--- src/rtl/mult_arbiter.sv ---
// Two-requester round-robin front end for a shift-add multiplier.
// Ports: clk, rst (async high), req0/a0/b0, req1/a1/b1 requests;
//        gnt0/gnt1 capture pulses, busy, product, done pulse, done_id owner.
module mult_arbiter #(
  parameter int WIDTH = 4
) (
  input  logic               clk,
  input  logic               rst,
  input  logic               req0,
  input  logic [WIDTH-1:0]   a0,
  input  logic [WIDTH-1:0]   b0,
  input  logic               req1,
  input  logic [WIDTH-1:0]   a1,
  input  logic [WIDTH-1:0]   b1,
  output logic               gnt0,
  output logic               gnt1,
  output logic               busy,
  output logic [2*WIDTH-1:0] product,
  output logic               done,
  output logic               done_id
);

  localparam int CW = (WIDTH > 1) ? $clog2(WIDTH) : 1;
  localparam logic [CW-1:0] LAST = CW'(WIDTH - 1);

  typedef enum logic [1:0] {
    IDLE,
    MULT,
    DONE
  } state_t;

  state_t             state;
  logic [WIDTH-1:0]   a_q;
  logic [WIDTH-1:0]   b_q;
  logic [2*WIDTH-1:0] acc;
  logic [CW-1:0]      cnt;
  logic               owner;
  logic               last;

  logic               pick0;
  logic               pick1;
  logic [2*WIDTH-1:0] addend;
  logic [2*WIDTH-1:0] sum;

  // last=1 means requester 1 was served most recently, so 0 wins a tie
  always_comb begin
    pick0  = req0 & (~req1 | last);
    pick1  = req1 & ~pick0;
    addend = '0;
    if (b_q[cnt])
      addend = {{WIDTH{1'b0}}, a_q} << cnt;
    sum = acc + addend;
  end

  always_ff @(posedge clk or posedge rst) begin
    if (rst) begin
      state   <= IDLE;
      a_q     <= '0;
      b_q     <= '0;
      acc     <= '0;
      cnt     <= '0;
      owner   <= 1'b0;
      last    <= 1'b1;
      gnt0    <= 1'b0;
      gnt1    <= 1'b0;
      busy    <= 1'b0;
      product <= '0;
      done    <= 1'b0;
      done_id <= 1'b0;
    end else begin
      gnt0 <= 1'b0;
      gnt1 <= 1'b0;
      done <= 1'b0;
      unique case (state)
        IDLE: begin
          if (pick0 | pick1) begin
            a_q   <= pick0 ? a0 : a1;
            b_q   <= pick0 ? b0 : b1;
            acc   <= '0;
            cnt   <= '0;
            owner <= pick1;
            last  <= pick1;
            gnt0  <= pick0;
            gnt1  <= pick1;
            busy  <= 1'b1;
            state <= MULT;
          end
        end
        MULT: begin
          acc <= sum;
          cnt <= cnt + 1'b1;
          if (cnt == LAST) begin
            product <= sum;
            done_id <= owner;
            done    <= 1'b1;
            state   <= DONE;
          end
        end
        DONE: begin
          busy  <= 1'b0;
          state <= IDLE;
        end
        default: state <= IDLE;
      endcase
    end
  end

endmodule

--- config.mk ---
export PLATFORM = asap7
export DESIGN_NAME = mult_arbiter
export DESIGN_NICKNAME = d
export VERILOG_FILES = /design/src/rtl/mult_arbiter.sv
export SDC_FILE = /design/constraint.sdc
export NUM_CORES = 1
export LEC_CHECK = 0
export BUFFER_PORTS_ARGS = -buffer_cell BUFx2_ASAP7_75t_R
export CAP_MARGIN = 20
export CORE_MARGIN = 2.5
export CORE_UTILIZATION = 40
export CORNER = WC
export CTS_CLUSTER_DIAMETER = 5
export CTS_CLUSTER_SIZE = 14
export DETAILED_ROUTE_END_ITERATION = 12
export PLACE_DENSITY = 0.63
export SKIP_CTS_REPAIR_TIMING = 1
export SYNTH_ARGS = -nofsm -noshare
export SYNTH_HDL_FRONTEND = slang
export SYNTH_SLANG_ARGS = --single-unit
--- constraint.sdc ---
# times in ps, capacitances in fF
create_clock -name clk -period 1810 [get_ports clk]
set_input_delay 181 -clock clk [delete_from_list [all_inputs] [get_ports clk]]
set_output_delay 181 -clock clk [all_outputs]
set_load 1 [all_outputs]
--- asap7_excerpts/config.mk ---
# From asap7/config.mk (excerpt)
# A value set with ?= is a default, which the design's own settings replace.
export DONT_USE_CELLS          = *x1p*_ASAP7* *xp*_ASAP7*
export DONT_USE_CELLS          += SDF* ICG*
export MIN_ROUTING_LAYER       ?= M2
export MIN_CLK_ROUTING_LAYER   ?= M4
export MAX_ROUTING_LAYER       ?= M7
--- asap7_excerpts/tech.lef ---
# From asap7/lef/asap7_tech_1x_201209.lef (excerpt)
LAYER M2
  TYPE ROUTING ;
  DIRECTION HORIZONTAL ;
  WIDTH 0.018 ;
  PITCH 0.045 0.036 ;
END M2
LAYER M3
  TYPE ROUTING ;
  DIRECTION VERTICAL ;
  PITCH 0.036 ;
  WIDTH 0.018 ;
END M3
LAYER M4
  TYPE ROUTING ;
  DIRECTION HORIZONTAL ;
  PITCH 0.048 ;
  WIDTH 0.024 ;
END M4
LAYER M5
  TYPE ROUTING ;
  DIRECTION VERTICAL ;
  PITCH 0.048 ;
  WIDTH 0.024 ;
END M5
LAYER M6
  TYPE ROUTING ;
  DIRECTION HORIZONTAL ;
  PITCH 0.064 ;
  WIDTH 0.032 ;
END M6
LAYER M7
  TYPE ROUTING ;
  DIRECTION VERTICAL ;
  PITCH 0.064 ;
  WIDTH 0.032 ;
  TYPE ROUTING ;
  DIRECTION VERTICAL ;
END M7
# From asap7/lef/asap7sc7p5t_28_R_1x_220121a.lef (excerpt)
SITE asap7sc7p5t
  CLASS CORE ;
  SIZE 0.054 BY 0.270 ;
END asap7sc7p5t
--- asap7_excerpts/setRC.tcl ---
# From asap7/setRC.tcl (excerpt)
# Resistance in kohm and capacitance in fF, per um of wire. Final timing uses extracted values instead.
set_layer_rc -layer M2 -resistance 4.62311E-02 -capacitance 1.84542E-01
set_layer_rc -layer M3 -resistance 3.63251E-02 -capacitance 1.53955E-01
set_layer_rc -layer M4 -resistance 2.03083E-02 -capacitance 1.89434E-01
set_layer_rc -layer M5 -resistance 1.93005E-02 -capacitance 1.71593E-01
set_layer_rc -layer M6 -resistance 1.18619E-02 -capacitance 1.76146E-01
set_layer_rc -layer M7 -resistance 1.25311E-02 -capacitance 1.47030E-01
set_wire_rc -signal -resistance 3.23151E-02 -capacitance 1.73323E-01
set_wire_rc -clock -resistance 5.13971E-02 -capacitance 1.44549E-01
--- asap7_excerpts/cells.lib ---
/* Excerpt of the cell library that the flow read, with its values unchanged. It holds, for a
   selection of cell families, the type with the most total area after synthesis of the first run.
   It also covers part of the worst setup path after layout of the first run. Delay tables are given
   for some arcs of that path. All files have the units and conditions of the first. Other cells,
   attributes and tables are omitted. */
/* asap7/lib/NLDM/asap7sc7p5t_AO_RVT_SS_nldm_211120.lib.gz */
library (asap7sc7p5t_AO_RVT_SS_nldm_211120) {
  delay_model : table_lookup;
  capacitive_load_unit (1,ff);
  leakage_power_unit : "1pW";
  time_unit : "1ps";
  voltage_unit : "1V";
  input_threshold_pct_fall : 50;
  input_threshold_pct_rise : 50;
  nom_temperature : 100;
  nom_voltage : 0.63;
  output_threshold_pct_fall : 50;
  output_threshold_pct_rise : 50;
  slew_lower_threshold_pct_fall : 10;
  slew_lower_threshold_pct_rise : 10;
  slew_upper_threshold_pct_fall : 90;
  slew_upper_threshold_pct_rise : 90;
  operating_conditions (PVT_0P63V_100C) {
    process : 1;
    temperature : 100;
    voltage : 0.63;
  }
  lu_table_template (delay_template_7x7_x1) {
    variable_1 : input_net_transition;
    variable_2 : total_output_net_capacitance;
  }
  cell (AOI211x1_ASAP7_75t_R) {
    area : 0.17496;
    pin (Y) {
      direction : output;
      function : "(!A1 * !B * !C) + (!A2 * !B * !C)";
      max_capacitance : 46.08;
      timing () {
        related_pin : "A2";
        timing_sense : negative_unate;
        timing_type : combinational;
        cell_fall (delay_template_7x7_x1) {
          index_1 ("5, 10, 20, 40, 80, 160, 320");
          index_2 ("0.72, 1.44, 2.88, 5.76, 11.52, 23.04, 46.08");
          values ( \
            "20.693, 27.2204, 40.0144, 65.2986, 115.621, 216.016, 416.65", \
            "22.1795, 28.7301, 41.5205, 66.8156, 117.127, 217.537, 418.15", \
            "25.3933, 31.9977, 44.7883, 70.1771, 120.42, 220.757, 421.344", \
            "32.2798, 38.9052, 51.6994, 76.8489, 127.073, 227.343, 427.948", \
            "43.2358, 51.6039, 65.8534, 91.2087, 141.285, 241.168, 441.396", \
            "58.7944, 70.0529, 88.9804, 119.217, 169.525, 268.992, 468.381", \
            "81.6399, 96.4363, 121.472, 161.223, 224.27, 324.344, 524.703" \
          );
        }
      }
    }
    pin (A1) {
      direction : input;
      capacitance : 0.760731;
    }
    pin (A2) {
      direction : input;
      capacitance : 0.842862;
    }
    pin (B) {
      direction : input;
      capacitance : 0.820116;
    }
    pin (C) {
      direction : input;
      capacitance : 0.904409;
    }
  }
  cell (AOI21x1_ASAP7_75t_R) {
    area : 0.11664;
    leakage_power () {
      value : 1808.77;
    }
    pin (Y) {
      direction : output;
      function : "(!A1 * !B) + (!A2 * !B)";
      max_capacitance : 23.04;
    }
    pin (A1) {
      direction : input;
      capacitance : 1.02945;
    }
    pin (A2) {
      direction : input;
      capacitance : 0.885352;
    }
    pin (B) {
      direction : input;
      capacitance : 1.06635;
    }
  }
}
/* asap7/lib/NLDM/asap7sc7p5t_INVBUF_RVT_SS_nldm_220122.lib.gz */
library (asap7sc7p5t_INVBUF_RVT_SS_nldm_211120) {
  lu_table_template (delay_template_7x7_x1) {
    variable_1 : input_net_transition;
    variable_2 : total_output_net_capacitance;
  }
  cell (INVx1_ASAP7_75t_R) {
    area : 0.04374;
    leakage_power () {
      value : 707.158;
    }
    pin (Y) {
      direction : output;
      function : "!A";
      max_capacitance : 46.08;
    }
    pin (A) {
      direction : input;
      capacitance : 0.578766;
    }
  }
  cell (INVx2_ASAP7_75t_R) {
    area : 0.05832;
    pin (Y) {
      direction : output;
      function : "!A";
      max_capacitance : 92.16;
      timing () {
        related_pin : "A";
        timing_sense : negative_unate;
        timing_type : combinational;
        cell_rise (delay_template_7x7_x1) {
          index_1 ("5, 10, 20, 40, 80, 160, 320");
          index_2 ("1.44, 2.88, 5.76, 11.52, 23.04, 46.08, 92.16");
          values ( \
            "9.24584, 13.9292, 23.2217, 41.7422, 78.5059, 152.194, 299.513", \
            "10.9434, 15.7006, 24.985, 43.476, 80.2601, 153.899, 301.223", \
            "14.43, 19.3887, 28.6687, 47.0249, 83.9176, 157.628, 304.745", \
            "19.1038, 26.0429, 36.1645, 54.5015, 91.3986, 164.954, 312.827", \
            "25.2373, 34.8508, 49.1032, 69.9361, 106.631, 179.957, 326.987", \
            "33.0349, 46.119, 65.9546, 95.3076, 137.415, 210.504, 357.275", \
            "42.7588, 60.8245, 88.3944, 128.872, 187.182, 271.311, 419" \
          );
        }
      }
    }
    pin (A) {
      direction : input;
      capacitance : 1.10936;
    }
  }
}
/* asap7/lib/NLDM/asap7sc7p5t_SEQ_RVT_SS_nldm_220123.lib */
library (asap7sc7p5t_SEQ_RVT_SS_nldm_220123) {
  cell (DFFASRHQNx1_ASAP7_75t_R) {
    area : 0.37908;
    leakage_power () {
      value : 4004.39;
    }
    pin (QN) {
      direction : output;
      function : "IQN";
      max_capacitance : 46.08;
    }
    pin (CLK) {
      direction : input;
      capacitance : 0.433982;
    }
    pin (D) {
      direction : input;
      capacitance : 0.527811;
    }
    pin (RESETN) {
      direction : input;
      capacitance : 0.704025;
    }
    pin (SETN) {
      direction : input;
      capacitance : 1.02641;
    }
    ff (IQN,IQNN) {
      clear : "!SETN";
      clocked_on : "CLK";
      next_state : "!D";
      preset : "!RESETN";
    }
  }
}
== After elaboration in Yosys (flattened, before gate mapping) ==
Cells that the tools add are included.

* Flip-flop bits (word level): 35
* Input port bits: 20
* Output and inout port bits: 13
* Word-level logic and storage cells: 56

* Add/subtract/negate cells: 2
* Magnitude comparators: 1
* Equality and inequality tests: 5
* Shift-type cells: 1
* Multiplexer cells: 20
* Bitwise logic cells: 6
* Reduce and logical (&&, ||, !) cells: 8

{| class="wikitable"
|+ Operators by type and width
! kind !! count
|-
| $mux 8 || 2
|-
| $pmux 8 s2 || 1
|-
| $reduce_and 2->1 || 5
|-
| $add 8x8->8 || 1
|-
| $mux 1 || 8
|-
| $mux 4 || 2
|-
| $pmux 2 s2 || 2
|-
| $shl 4x2->8 || 1
|-
| $mux 2 || 3
|-
| $eq 2x2->1 const B || 2
|-
| $ne 2x2->1 const B || 2
|-
| $reduce_bool 2->1 || 2
|-
| $lt 2x3->1 const B || 1
|-
| $add 2x1->2 const B || 1
|-
| $and 1x1->1 || 2
|-
| $bmux 1 s2 || 1
|-
| $eq 2x1->1 const B || 1
|-
| $logic_not 2->1 || 1
|-
| $not 1->1 || 2
|-
| $or 1x1->1 || 2
|-
| $pmux 1 s2 || 1
|}

== Depth between registers and ports, before layout ==
Gate-level depths: netlist of the first run.

* Word-level depth: 8
* Gate-level depth with buffers: 14
* Gate-level depth less buffers: 12

== Worst setup path after synthesis of the first run ==
No wires, ideal clock.

* Path type: flip-flop to flip-flop
* Start point: register cnt[1]
* End point: register product[6]
* Library setup time: 11.2 ps
* Data arrival time: 662.4 ps
* Slack: 1,136.5 ps
* Cell stages (with the launch flop): 15
* Period minus slack after synthesis: 673.5 ps
* Cell sequence: DFFASRHQNx1 > BUFx6f > AND2x4 > AO211x2 > AND2x2 > OR3x1 > FAx1 > INVx1 > AO221x1 > AO31x2 > AO21x2 > AO21x1 > AO22x1 > OA211x2 > BUFx2

* Word-level cells in the longest chain between the ends: 4
* Elaborated cells on any way between the ends: 7

{| class="wikitable"
|+ Ends and longest elaborated chain
! element !! RTL line !! RTL
|-
| from (decl) || 36 || <nowiki>logic [CW-1:0] cnt;</nowiki>
|-
| from (signal assigned) || 91 || <nowiki>cnt <= cnt + 1'b1;</nowiki>
|-
| $bmux 1 s2 || 50 || <nowiki>if (b_q[cnt])</nowiki>
|-
| $mux 1 (implied by the code) || 50 ||
|-
| $mux 8 || 50 ||
|-
| $add 8x8->8 || 52 || <nowiki>sum = acc + addend;</nowiki>
|-
| to (signal assigned) || 93 || <nowiki>product <= sum;</nowiki>
|-
| to (decl) || 18 || <nowiki>output logic [2*WIDTH-1:0] product,</nowiki>
|}

Parallel ways exist; a longest one is shown, timed or not. The select of a mux whose other input is x is not followed.
A chain may end at the register's enable or synchronous reset.

== Worst setup path in the final report of the first run ==
* Start point: register cnt[0]
* End point: register acc[6]

* Word-level cells in the longest chain between the ends: 5
* Elaborated cells on any way between the ends: 6

{| class="wikitable"
|+ Ends and longest elaborated chain
! element !! RTL line !! RTL
|-
| $bmux 1 s2 || 50 ||
|-
| $mux 1 (implied by the code) || 50 ||
|-
| $mux 8 (*) || 50 ||
|-
| $add 8x8->8 (*) || 52 ||
|-
| $pmux 8 s2 (*) || 74 || <nowiki>unique case (state)</nowiki>
|-
| to (signal assigned) || 90 || <nowiki>acc <= sum;</nowiki>
|-
| to (decl) || 35 || <nowiki>logic [2*WIDTH-1:0] acc;</nowiki>
|}

Mark *: on every way between the ends. The rest lies on a longest branch, timed or not. The select of a mux whose other input is x is not followed.

== The excerpt's cells in the synthesized netlist of the first run ==
{| class="wikitable"
|+ Instances and area
! library cell !! count !! area of all instances (sq um)
|-
| DFFASRHQNx1 || 35 || 13.268
|-
| AOI21x1 || 15 || 1.750
|-
| INVx1 || 37 || 1.618
|-
| AOI211x1 || 2 || 0.350
|-
| INVx2 || 1 || 0.058
|-
| other types (37) || 177 || 19.537
|-
| all cells || 267 || 36.581
|}

== Worst setup path after layout of the first run, arc by arc ==
Loads are pin plus wire capacitance. Wire resistance can move a delay away from a plain table lookup.

* Path type: flip-flop to flip-flop
* Launch clock arrival: 77.2 ps

{| class="wikitable"
|+ Arc by arc
! library cell !! arc !! edges !! wire delay to the input (ps) !! input slew (ps) !! output load (fF) !! arc delay (ps) !! arrival at the output (ps)
|-
| DFFASRHQNx1 || CLK -> QN || rise -> fall || 0.0 || 50.5 || 10.06 || 163.3 || 240.6
|-
| INVx2 || A -> Y || fall -> rise || 1.7 || 134.7 || 6.21 || 62.6 || 304.9
|-
| AO211x2 || C -> Y || rise -> rise || 0.2 || 78.7 || 5.71 || 70.0 || 375.1
|-
| AND2x2 || A -> Y || rise -> rise || 0.7 || 51.5 || 2.10 || 42.0 || 417.7
|-
| OR3x1 || C -> Y || rise -> rise || 0.1 || 24.0 || 1.52 || 32.5 || 450.3
|-
| FAx1 || CI -> CON || rise -> fall || 0.1 || 27.9 || 1.65 || 35.9 || 486.3
|-
| INVx1 || A -> Y || fall -> rise || 0.1 || 56.4 || 3.68 || 47.5 || 533.9
|-
| AO221x1 || B1 -> Y || rise -> rise || 0.2 || 65.1 || 1.02 || 53.8 || 587.9
|-
| AO31x2 || A3 -> Y || rise -> rise || 0.0 || 27.9 || 0.56 || 31.9 || 619.9
|-
| AO21x2 || A2 -> Y || rise -> rise || 0.0 || 18.7 || 3.11 || 40.2 || 660.1
|-
| AOI211x1 || A2 -> Y || rise -> fall || 0.2 || 30.3 || 1.14 || 32.8 || 693.1
|-
| OR5x1 || D -> Y || fall -> fall || 0.1 || 51.9 || 1.32 || 83.5 || 776.6
|-
| NAND3x1 || B -> Y || fall -> rise || 0.2 || 34.3 || 0.58 || 26.8 || 803.6
|}

* Data arrival time: 803.6 ps
* Required time: 1,860.8 ps
* Slack: 1,057.1 ps

==> results of run 1 <==
[metal layers]
layer	wire (µm)	share of wire, %	vias up	track usage (%)
M3	328	47	89	7.847
M7	0	0	-	0
M5	11	1.6	0	0.8722
M1	-	-	988	-
M6	0	0	0	0
M2	274	39	1343	8.528
M4	79	11	13	2.626
[flip-flops by register name, indices dropped and copies added (netlist names), 2 cells and up]
register	flops
acc	8
product	8
a_q	4
b_q	4
cnt	2
state	2
[power by group]
group	switching [µW]	total (µW)	internal (µW)	leakage, µW
clock network	6.31	9.15	2.83	0.00825
logic	39.5	79.9	40.2	0.273
registers	10.3	40.1	29.8	0.0831
total	56.1	129	72.8	0.365
[final timing paths]
check,slack (ps),endpoint
worst max-delay path,1057,acc[6]
min in group asynchronous,147,done_id
max in group asynchronous,1559,last
worst min register to register,86,product[3]
worst max register to register,1057,acc[6]
worst min-delay path,86,product[3]
[stage by stage]
| stage | std cells | setup slack, ps | total power [µW] |
|---|---|---|---|
| 2_1_floorplan | 301 | 1136 | 115.1 |
| 5_1_grt | 389 | 1031 | 135.9 |
| 4_1_cts | 389 | 1059 | 130.3 |
| 3_5_place_dp | 381 | 1066 | 121.1 |
| 3_3_place_gp | 381 | 1084 | 120.7 |
| 6_report | 389 | 1057 | 129.2 |
[worst register-to-register path: stages (launching register included)]
cell and delay [ps]:
DFFASRHQNx1 163, INVx2 64, AO211x2 70, AND2x2 43
OR3x1 33, FAx1 36, INVx1 48, AO221x1 54
AO31x2 32, AO21x2 40, AOI211x1 33, OR5x1 84
NAND3x1 27
[logic make-up after synthesis]
group | after synthesis | synth area share [%]
XOR/XNOR | 8 | 3.547
buffers and inverters | 59 | 9.765
AO/OA/AOI/OAI | 88 | 30.65
flip-flops | 35 | 36.27
adder cells (fa/ha/maj) | 2 | 0.9167
other | 1 | 0.1196
AND/OR/NAND/NOR | 74 | 18.73
[cells in the final DEF (no fill, tap or decap), types with 2 or more instances in the layout]
master,instances
AO22x1,2
AND3x1,9
OAI22x1,3
AO211x2,7
AND2x4,2
NAND2x1,15
OA21x2,10
NOR2x1,4
AOI211x1,2
AND4x1,2
XOR2x2,3
TIEHIx1,35
OR3x1,13
XNOR2x2,4
DFFASRHQNx1,35
OR2x2,8
OA211x2,12
AO221x1,3
AOI21x1,15
AO31x2,2
INVx2,2
AND5x1,2
BUFx2,37
INVx3,2
AO22x2,2
INVx1,36
OAI21x1,6
AO32x1,2
OR4x1,5
AO21x1,17
OA22x2,2
AND2x2,12
[cell type report]
| class | instances | area, µm² | area share, % |
|---|---|---|---|
| clock inverters | 3 | 0.2333 | 0.5662 |
| clock buffers | 5 | 0.3645 | 0.8846 |
| multi-input cells | 172 | 19.70 | 47.81 |
| flip-flops and latches | 35 | 13.27 | 32.20 |
| tie cells | 35 | 1.531 | 3.715 |
| repair buffers | 32 | 2.333 | 5.662 |
| well taps | 68 | 1.983 | 4.812 |
| inverters | 39 | 1.793 | 4.352 |
==> results.cfg, run 1 <==
[die]
rows = 34
die_y_um = 14.56
ioPinCount = 33
initial_core_util_pct = 41.93
die_area_um2 = 212.1
placeableCoreArea_um2 = 87.25
die_w_um = 14.56

[min_path]
worstHoldPathType = reg -> reg
min_from = product[3]
hold_depth = 1

[critical_path]
crit_chain = INVx2 -> AO211x2 -> AND2x2 -> OR3x1 -> FAx1 -> INVx1 -> AO221x1 -> AO31x2 -> AO21x2 -> AOI211x1 -> OR5x1 -> NAND3x1
slowest_delay_ps = 163
worst-path-stages = 12
worstSetupEndpointType = flip-flop
critPathSlowestCell = DFFASRHQNx1
cp_top_family = compound AO/OA/AOI/OAI gates
reg2reg_depth = 12
criticalPathCategory = reg -> reg
startpoint = cnt[0]
critPathBufInv = 2
start_kind = flip-flop
required_ps = 1861
worst_r2r_startpoint = cnt[0]
critPathMaxFanout = 13
arrival_ps = 804

[placement]
postPlaceCellArea_um2 = 40.61
place_hpwl_um = 552.3
finalWeightedCongestion = 0.5425
portBuffers = 32

[synthesis]
ys_warn_count = 1
synth_ff_type = DFFASRHQNx1
yosys_register_bits = 35
synth_common_cells = INVx1 (37), DFFASRHQNx1 (35), AO21x1 (17), BUFx2 (17)
async_reset_ff_share_pct = 100.0
synth_top_area_share_pct = 36.27
seq_area_frac_synth_pct = 36.27
synth_cell_types = 42
syn_avg_cell_area_um2 = 0.1370
synth_top_area_cell = DFFASRHQNx1
synth_area_leaders = DFFASRHQNx1 (36%), AOI21x1 (4.8%), AO211x2 (4.5%), INVx1 (4.4%), AO21x1 (4.1%)
syn_inst = 267
synth_area_um2 = 36.58
yosysMostFrequentCell = INVx1

[finish]
fin_area_um2 = 41.20
syn2layout_area_growth_pct = 12.64
fin_util_pct = 47.23
finalNetCount = 341
n_fill_cell = 482
diodes = 0
drive_above_1_share_pct = 33.96

[timing]
tightestPinTransition_ps = 234.3
hold_viol = 0
skew_ps = 9.437
period_needed_ps = 752.9
max_clock_freq_mhz = 1328
setup_tns_ps = 0
finalSetupViolations = 0
fin_crit_sh_pct = 41.60
relSlewSlack_pct = 26.78
grt_setup_unrepaired = no
drv_slew = 0
whs_ps = 85.62

[clock_network]
clk_pin_slew_ps = 52
cts_buffer_depth = 2
cts_sinks = 35
htreeDepth = 2
clk_latency_ps = 80
cts_made_buffers = 5
cts_tree = built
cts_root_buf = BUFx2

[route]
drt_iter0_markers = 52
dr_total_vias = 2433
detail_route.wl_per_cell_um = 1.784
final_antenna_net_count = 0
route.detailed.drc = 0
vias_per_cell = 6.254
postRouteWirelength_um = 694
first_pass_iters = 2

[flow_run]
maxCapViolations = 0

[power]
ir_worst_vdd_v = 0.0007224
p_leak_uw = 0.3646
cellPowerDensity_nw_per_um2 = 3136

[global_route]
grt_usage_pct = 4.072
globalRouteOverflowTotal = 0
grt_pass1_wl_um = 1134
grt_max_degree = 36
grt_pass1_vias = 2292

[outcome]
status = completed
No activity file was read; power rests on OpenSTA's default activity.
==> run 2: changes to the inputs <==
Settings changed: PLACE_DENSITY 0.63 to 0.65.
Clock period 1810 ps to 685 ps, I/O delays scaled along.
==> results.cfg, run 2 (same netlist as run 1, synthesis figures left out) <==
[power]
cellPowerDensity_nw_per_um2 = 8504
p_leak_uw = 0.3918
ir_worst_vdd_v = 0.002228

[global_route]
globalRouteOverflowTotal = 0
grt_usage_pct = 4.033
grt_pass1_vias = 2336
grt_pass1_wl_um = 1134
grt_max_degree = 36

[finish]
layout_common_cells = BUFx2 (51), INVx1 (36), DFFASRHQNx1 (35), TIEHIx1 (35), AO21x1 (17)
top_regs = acc x8, product x8
finalNetCount = 357
stdcell_count = 405
final_common_cell = BUFx2
drive_above_1_share_pct = 37.09
syn2layout_area_growth_pct = 17.02
diodes = 0

[route]
postRouteWirelength_um = 713
vias_per_cell = 6.338
dr_total_vias = 2567
route.detailed.drc = 0
detail_route.wl_per_cell_um = 1.760
final_antenna_net_count = 0
first_pass_iters = 4
drt_iter0_markers = 93

[critical_path]
critPathMaxFanout = 6
required_ps = 733
criticalPathCategory = reg -> reg
start_kind = flip-flop
worstSetupEndpointType = flip-flop
timing.reg2reg.setup_slack_ps = 21
arrival_ps = 712

[timing]
hold_viol = 0
drv_slew = 0
finalSetupViolations = 0
period_needed_ps = 663.9
whs_ps = 18.52
tightestPinTransition_ps = 234.7
max_clock_freq_mhz = 1506
relSlewSlack_pct = 26.67
grt_setup_unrepaired = yes
skew_ps = 9.699
fin_crit_sh_pct = 96.93
setup_tns_ps = 0

[die]
die_area_um2 = 212.1
ioPinCount = 33
die_y_um = 14.56
die_w_um = 14.56
rows = 34
initial_core_util_pct = 41.93
placeableCoreArea_um2 = 87.25

[clock_network]
cts_tree = built
cts_buffer_depth = 2
cts_sinks = 35
cts_root_buf = BUFx2
htreeDepth = 2
clk_pin_slew_ps = 56
cts_made_buffers = 5
clk_latency_ps = 80

[min_path]
worstHoldPathType = in -> reg

[placement]
portBuffers = 32
place_hpwl_um = 564.7
finalWeightedCongestion = 0.5640
place_inst = 391

[outcome]
status = completed

[flow_run]
maxCapViolations = 0
==> run 2: changes by cell type in the layout (fill, tap and decap cells not counted), sizes merged <==
cell / delta
INV: -2
BUF: +18
==> run 2: path summary, 6_finish.rpt <==
check,start,to,cells past startpoint
max,cnt[1],acc[6],13
min,req1,gnt1,2
max reg2reg,cnt[1],acc[6],13
min reg2reg,b_q[1],b_q[1],1
max in group asynchronous,rst,last,2
min in group asynchronous,rst,gnt1,2
==> run 2: layout make-up <==
type,instances,area [µm²]
tie,35,1.531
clock inverter,1,0.07290
sequential,35,13.27
fill,466,44.44
timing repair buffer,48,3.645
multi-input combinational,172,19.76
tap,68,1.983
clock buffer,7,0.7436
inverter,39,1.808
==> run 2: report_power, final <==
group / total (µW) / switching [µW] / internal [µW]
combinational: 233 / 115 / 118
clock: 31.0 / 16.1 / 14.9
sequential: 100 / 21.7 / 78.7
total: 364 / 152 / 211
==> run 2: stage by stage <==
step	setup WS, ps	area [µm²]	utilization (%)	total power [µW]
detailed placement	10.89	41.41	47.46	328.4
CTS	4.304	42.22	48.40	358.7
global placement	19.50	41.41	47.46	326.2
floorplan	11.46	38.07	-	303.6
global route	-1.198	42.81	49.06	380.2
finish	21.05	42.81	49.06	364.0
==> run 2: per-layer routing <==
layer	share of wire [%]	global-route usage, %	wire (µm)	up-vias
M7	0	0	0	-
M6	0	0	0	0
M5	1.1	0.5688	8	0
M4	11	2.458	75	14
M3	48	8.002	341	113
M2	40	8.558	288	1420
M1	-	-	-	1020
==> run 2: critical path, cell delays in order (launching register included) <==
cell	delay (ps)
DFFASRHQNx1	123
BUFx6f	43
INVx6	12
AO211x2	38
AND2x4	31
OR3x1	52
FAx1	50
INVx1	43
AO221x1	55
AO31x2	30
AO21x2	44
AO21x1	38
AO221x1	50
NAND3x1	25
==> run 3: changes to the inputs <==
==> constraint.sdc (replaced) <==
# times in ps, capacitances in fF
create_clock -name clk -period 685 [get_ports clk]
set_input_delay 34.25 -clock clk [delete_from_list [all_inputs] [get_ports clk]]
set_output_delay 34.25 -clock clk [all_outputs]
set_load 1 [all_outputs]
==> results.cfg, run 3 (same netlist as run 1, synthesis figures left out) <==
[finish]
multi_input_area_um2 = 19.76
n_fill_cell = 468
drive_above_1_share_pct = 37.46
diodes = 0
fin_util_pct = 49.23
layout_common_cells = BUFx2 (53), INVx1 (36), DFFASRHQNx1 (35), TIEHIx1 (35), AO21x1 (17)
top_regs = acc x8, product x8
finalNetCount = 359
seq_area_um2 = 13.27
syn2layout_area_growth_pct = 17.42
final_common_cell = BUFx2

[clock_network]
clk_latency_ps = 80
cts_made_buffers = 5
htreeDepth = 2
cts_sinks = 35
cts_tree = built
clk_pin_slew_ps = 56
cts_buffer_depth = 2
cts_root_buf = BUFx2

[critical_path]
worstSetupEndpointType = flip-flop
arrival_ps = 713
slowest_delay_ps = 123
critPathBufInv = 3
critPathSlowestCell = DFFASRHQNx1
cp_common_cell = AO221x1
critPathMaxFanout = 6
required_ps = 733
criticalPathCategory = reg -> reg
start_kind = flip-flop
cp_top_family = compound AO/OA/AOI/OAI gates
crit_chain = BUFx6f -> INVx6 -> AO211x2 -> AND2x4 -> OR3x1 -> FAx1 -> INVx1 -> AO221x1 -> AO31x2 -> AO21x2 -> AO21x1 -> AO221x1 -> NAND3x1

[route]
first_pass_iters = 4
dr_wl_m3_um = 342
drt-m2-wl_um = 291
route.detailed.drc = 0
postRouteWirelength_um = 715
vias_per_cell = 6.314
route.m4.wl_um = 74
drt_iter0_markers = 98
dr_total_vias = 2570
detail_route.wl_per_cell_um = 1.757
final_antenna_net_count = 0

[timing]
max_clock_freq_mhz = 1503
period_needed_ps = 665.4
relSlewSlack_pct = 26.60
skew_ps = 9.727
whs_ps = 2.345
fin_crit_sh_pct = 97.13
tightestPinTransition_ps = 234.9
grt_setup_unrepaired = yes
setup_tns_ps = 0
hold_viol = 0
finalSetupViolations = 0
drv_slew = 0

[global_route]
grt_usage_pct = 4.033
grt_pass1_vias = 2336
grt_pass1_wl_um = 1134
globalRouteOverflowTotal = 0
grt_max_degree = 36

[power]
cellPowerDensity_nw_per_um2 = 8475
seq_power_share_pct = 27.6
p_int_uw = 211.4
p_leak_uw = 0.3937
pwr-share-clk_pct = 8.5
p_sw_share_pct = 41.82
ir_worst_vdd_v = 0.002192
power_frac_comb_pct = 63.9
p_total_uw = 364.0
switching_power_uw = 152.2

[die]
die_area_um2 = 212.1
placeableCoreArea_um2 = 87.25
rows = 34
initial_core_util_pct = 41.93
die_w_um = 14.56
ioPinCount = 33
die_y_um = 14.56

[flow_run]
maxCapViolations = 0

[outcome]
status = completed

[placement]
finalWeightedCongestion = 0.5640
portBuffers = 32
place_hpwl_um = 564.7

[min_path]
worstHoldPathType = in -> async
run 3: cell count changes in the layout (fill, tap and decap cells not counted), sizes merged:
cell  change
BUF       +2
run 3: final cells by class:
| class | instances | share of cell area [%] |
|---|---|---|
| multi-input cells | 172 | 45.99 |
| flip-flops and latches | 35 | 30.89 |
| repair buffers | 50 | 8.826 |
| well taps | 68 | 4.616 |
| inverters | 39 | 4.209 |
| tie cells | 35 | 3.564 |
| clock buffers | 7 | 1.731 |
| clock inverters | 1 | 0.1697 |
run 3: power groups by stage:
stage / registers (µW) / logic [µW] / clock network, µW
floorplan: 95.0 / 209 / 0
global placement: 103 / 224 / 0
detailed placement: 103 / 225 / 0
global route: 103 / 245 / 33.2
CTS: 102 / 226 / 31.5
finish: 100 / 233 / 31.0
run 3: metrics by stage:
stage	area, µm²	std cells	worst slack, ps
after floorplan	38.07	301	11.46
after global placement	41.41	391	19.50
after detailed placement	41.41	391	10.89
after CTS	42.22	399	4.304
after global routing	42.95	407	-1.198
final	42.95	407	19.64
run 3: path summary, 6_finish.rpt:
check / slack (ps) / end / cells after the start / start
worst max register to register: 20 / acc[6] / 13 / cnt[1]
worst min register to register: 87 / b_q[1] / 1 / b_q[1]
min in group clk: 6 / b_q[1] / 4 / b0[1]
worst max-delay path: 20 / acc[6] / 13 / cnt[1]
max in group asynchronous: 579 / last / 2 / rst
worst min-delay path: 2 / gnt1 / 2 / rst
run 3: worst reg2reg max path: cells and delay by family (launching register included):
| kind | cells | stage delay [ps] |
|---|---|---|
| AO/OA/AOI/OAI | 6 | 257 |
| buffers and inverters | 3 | 100 |
| adder cells (fa/ha/maj) | 1 | 50 |
| flip-flops | 1 | 123 |
| AND/OR/NAND/NOR | 3 | 108 |
run 3: layer usage:
metal  vias up  global-route usage [%]  share of wire [%]
M7           -                       0                  0
M6           0                       0                  0
M5           0                  0.5688               0.98
M4          14                   2.458                 10
M3         101                   8.002                 48
M2        1431                   8.558                 41
M1        1024                       -                  -
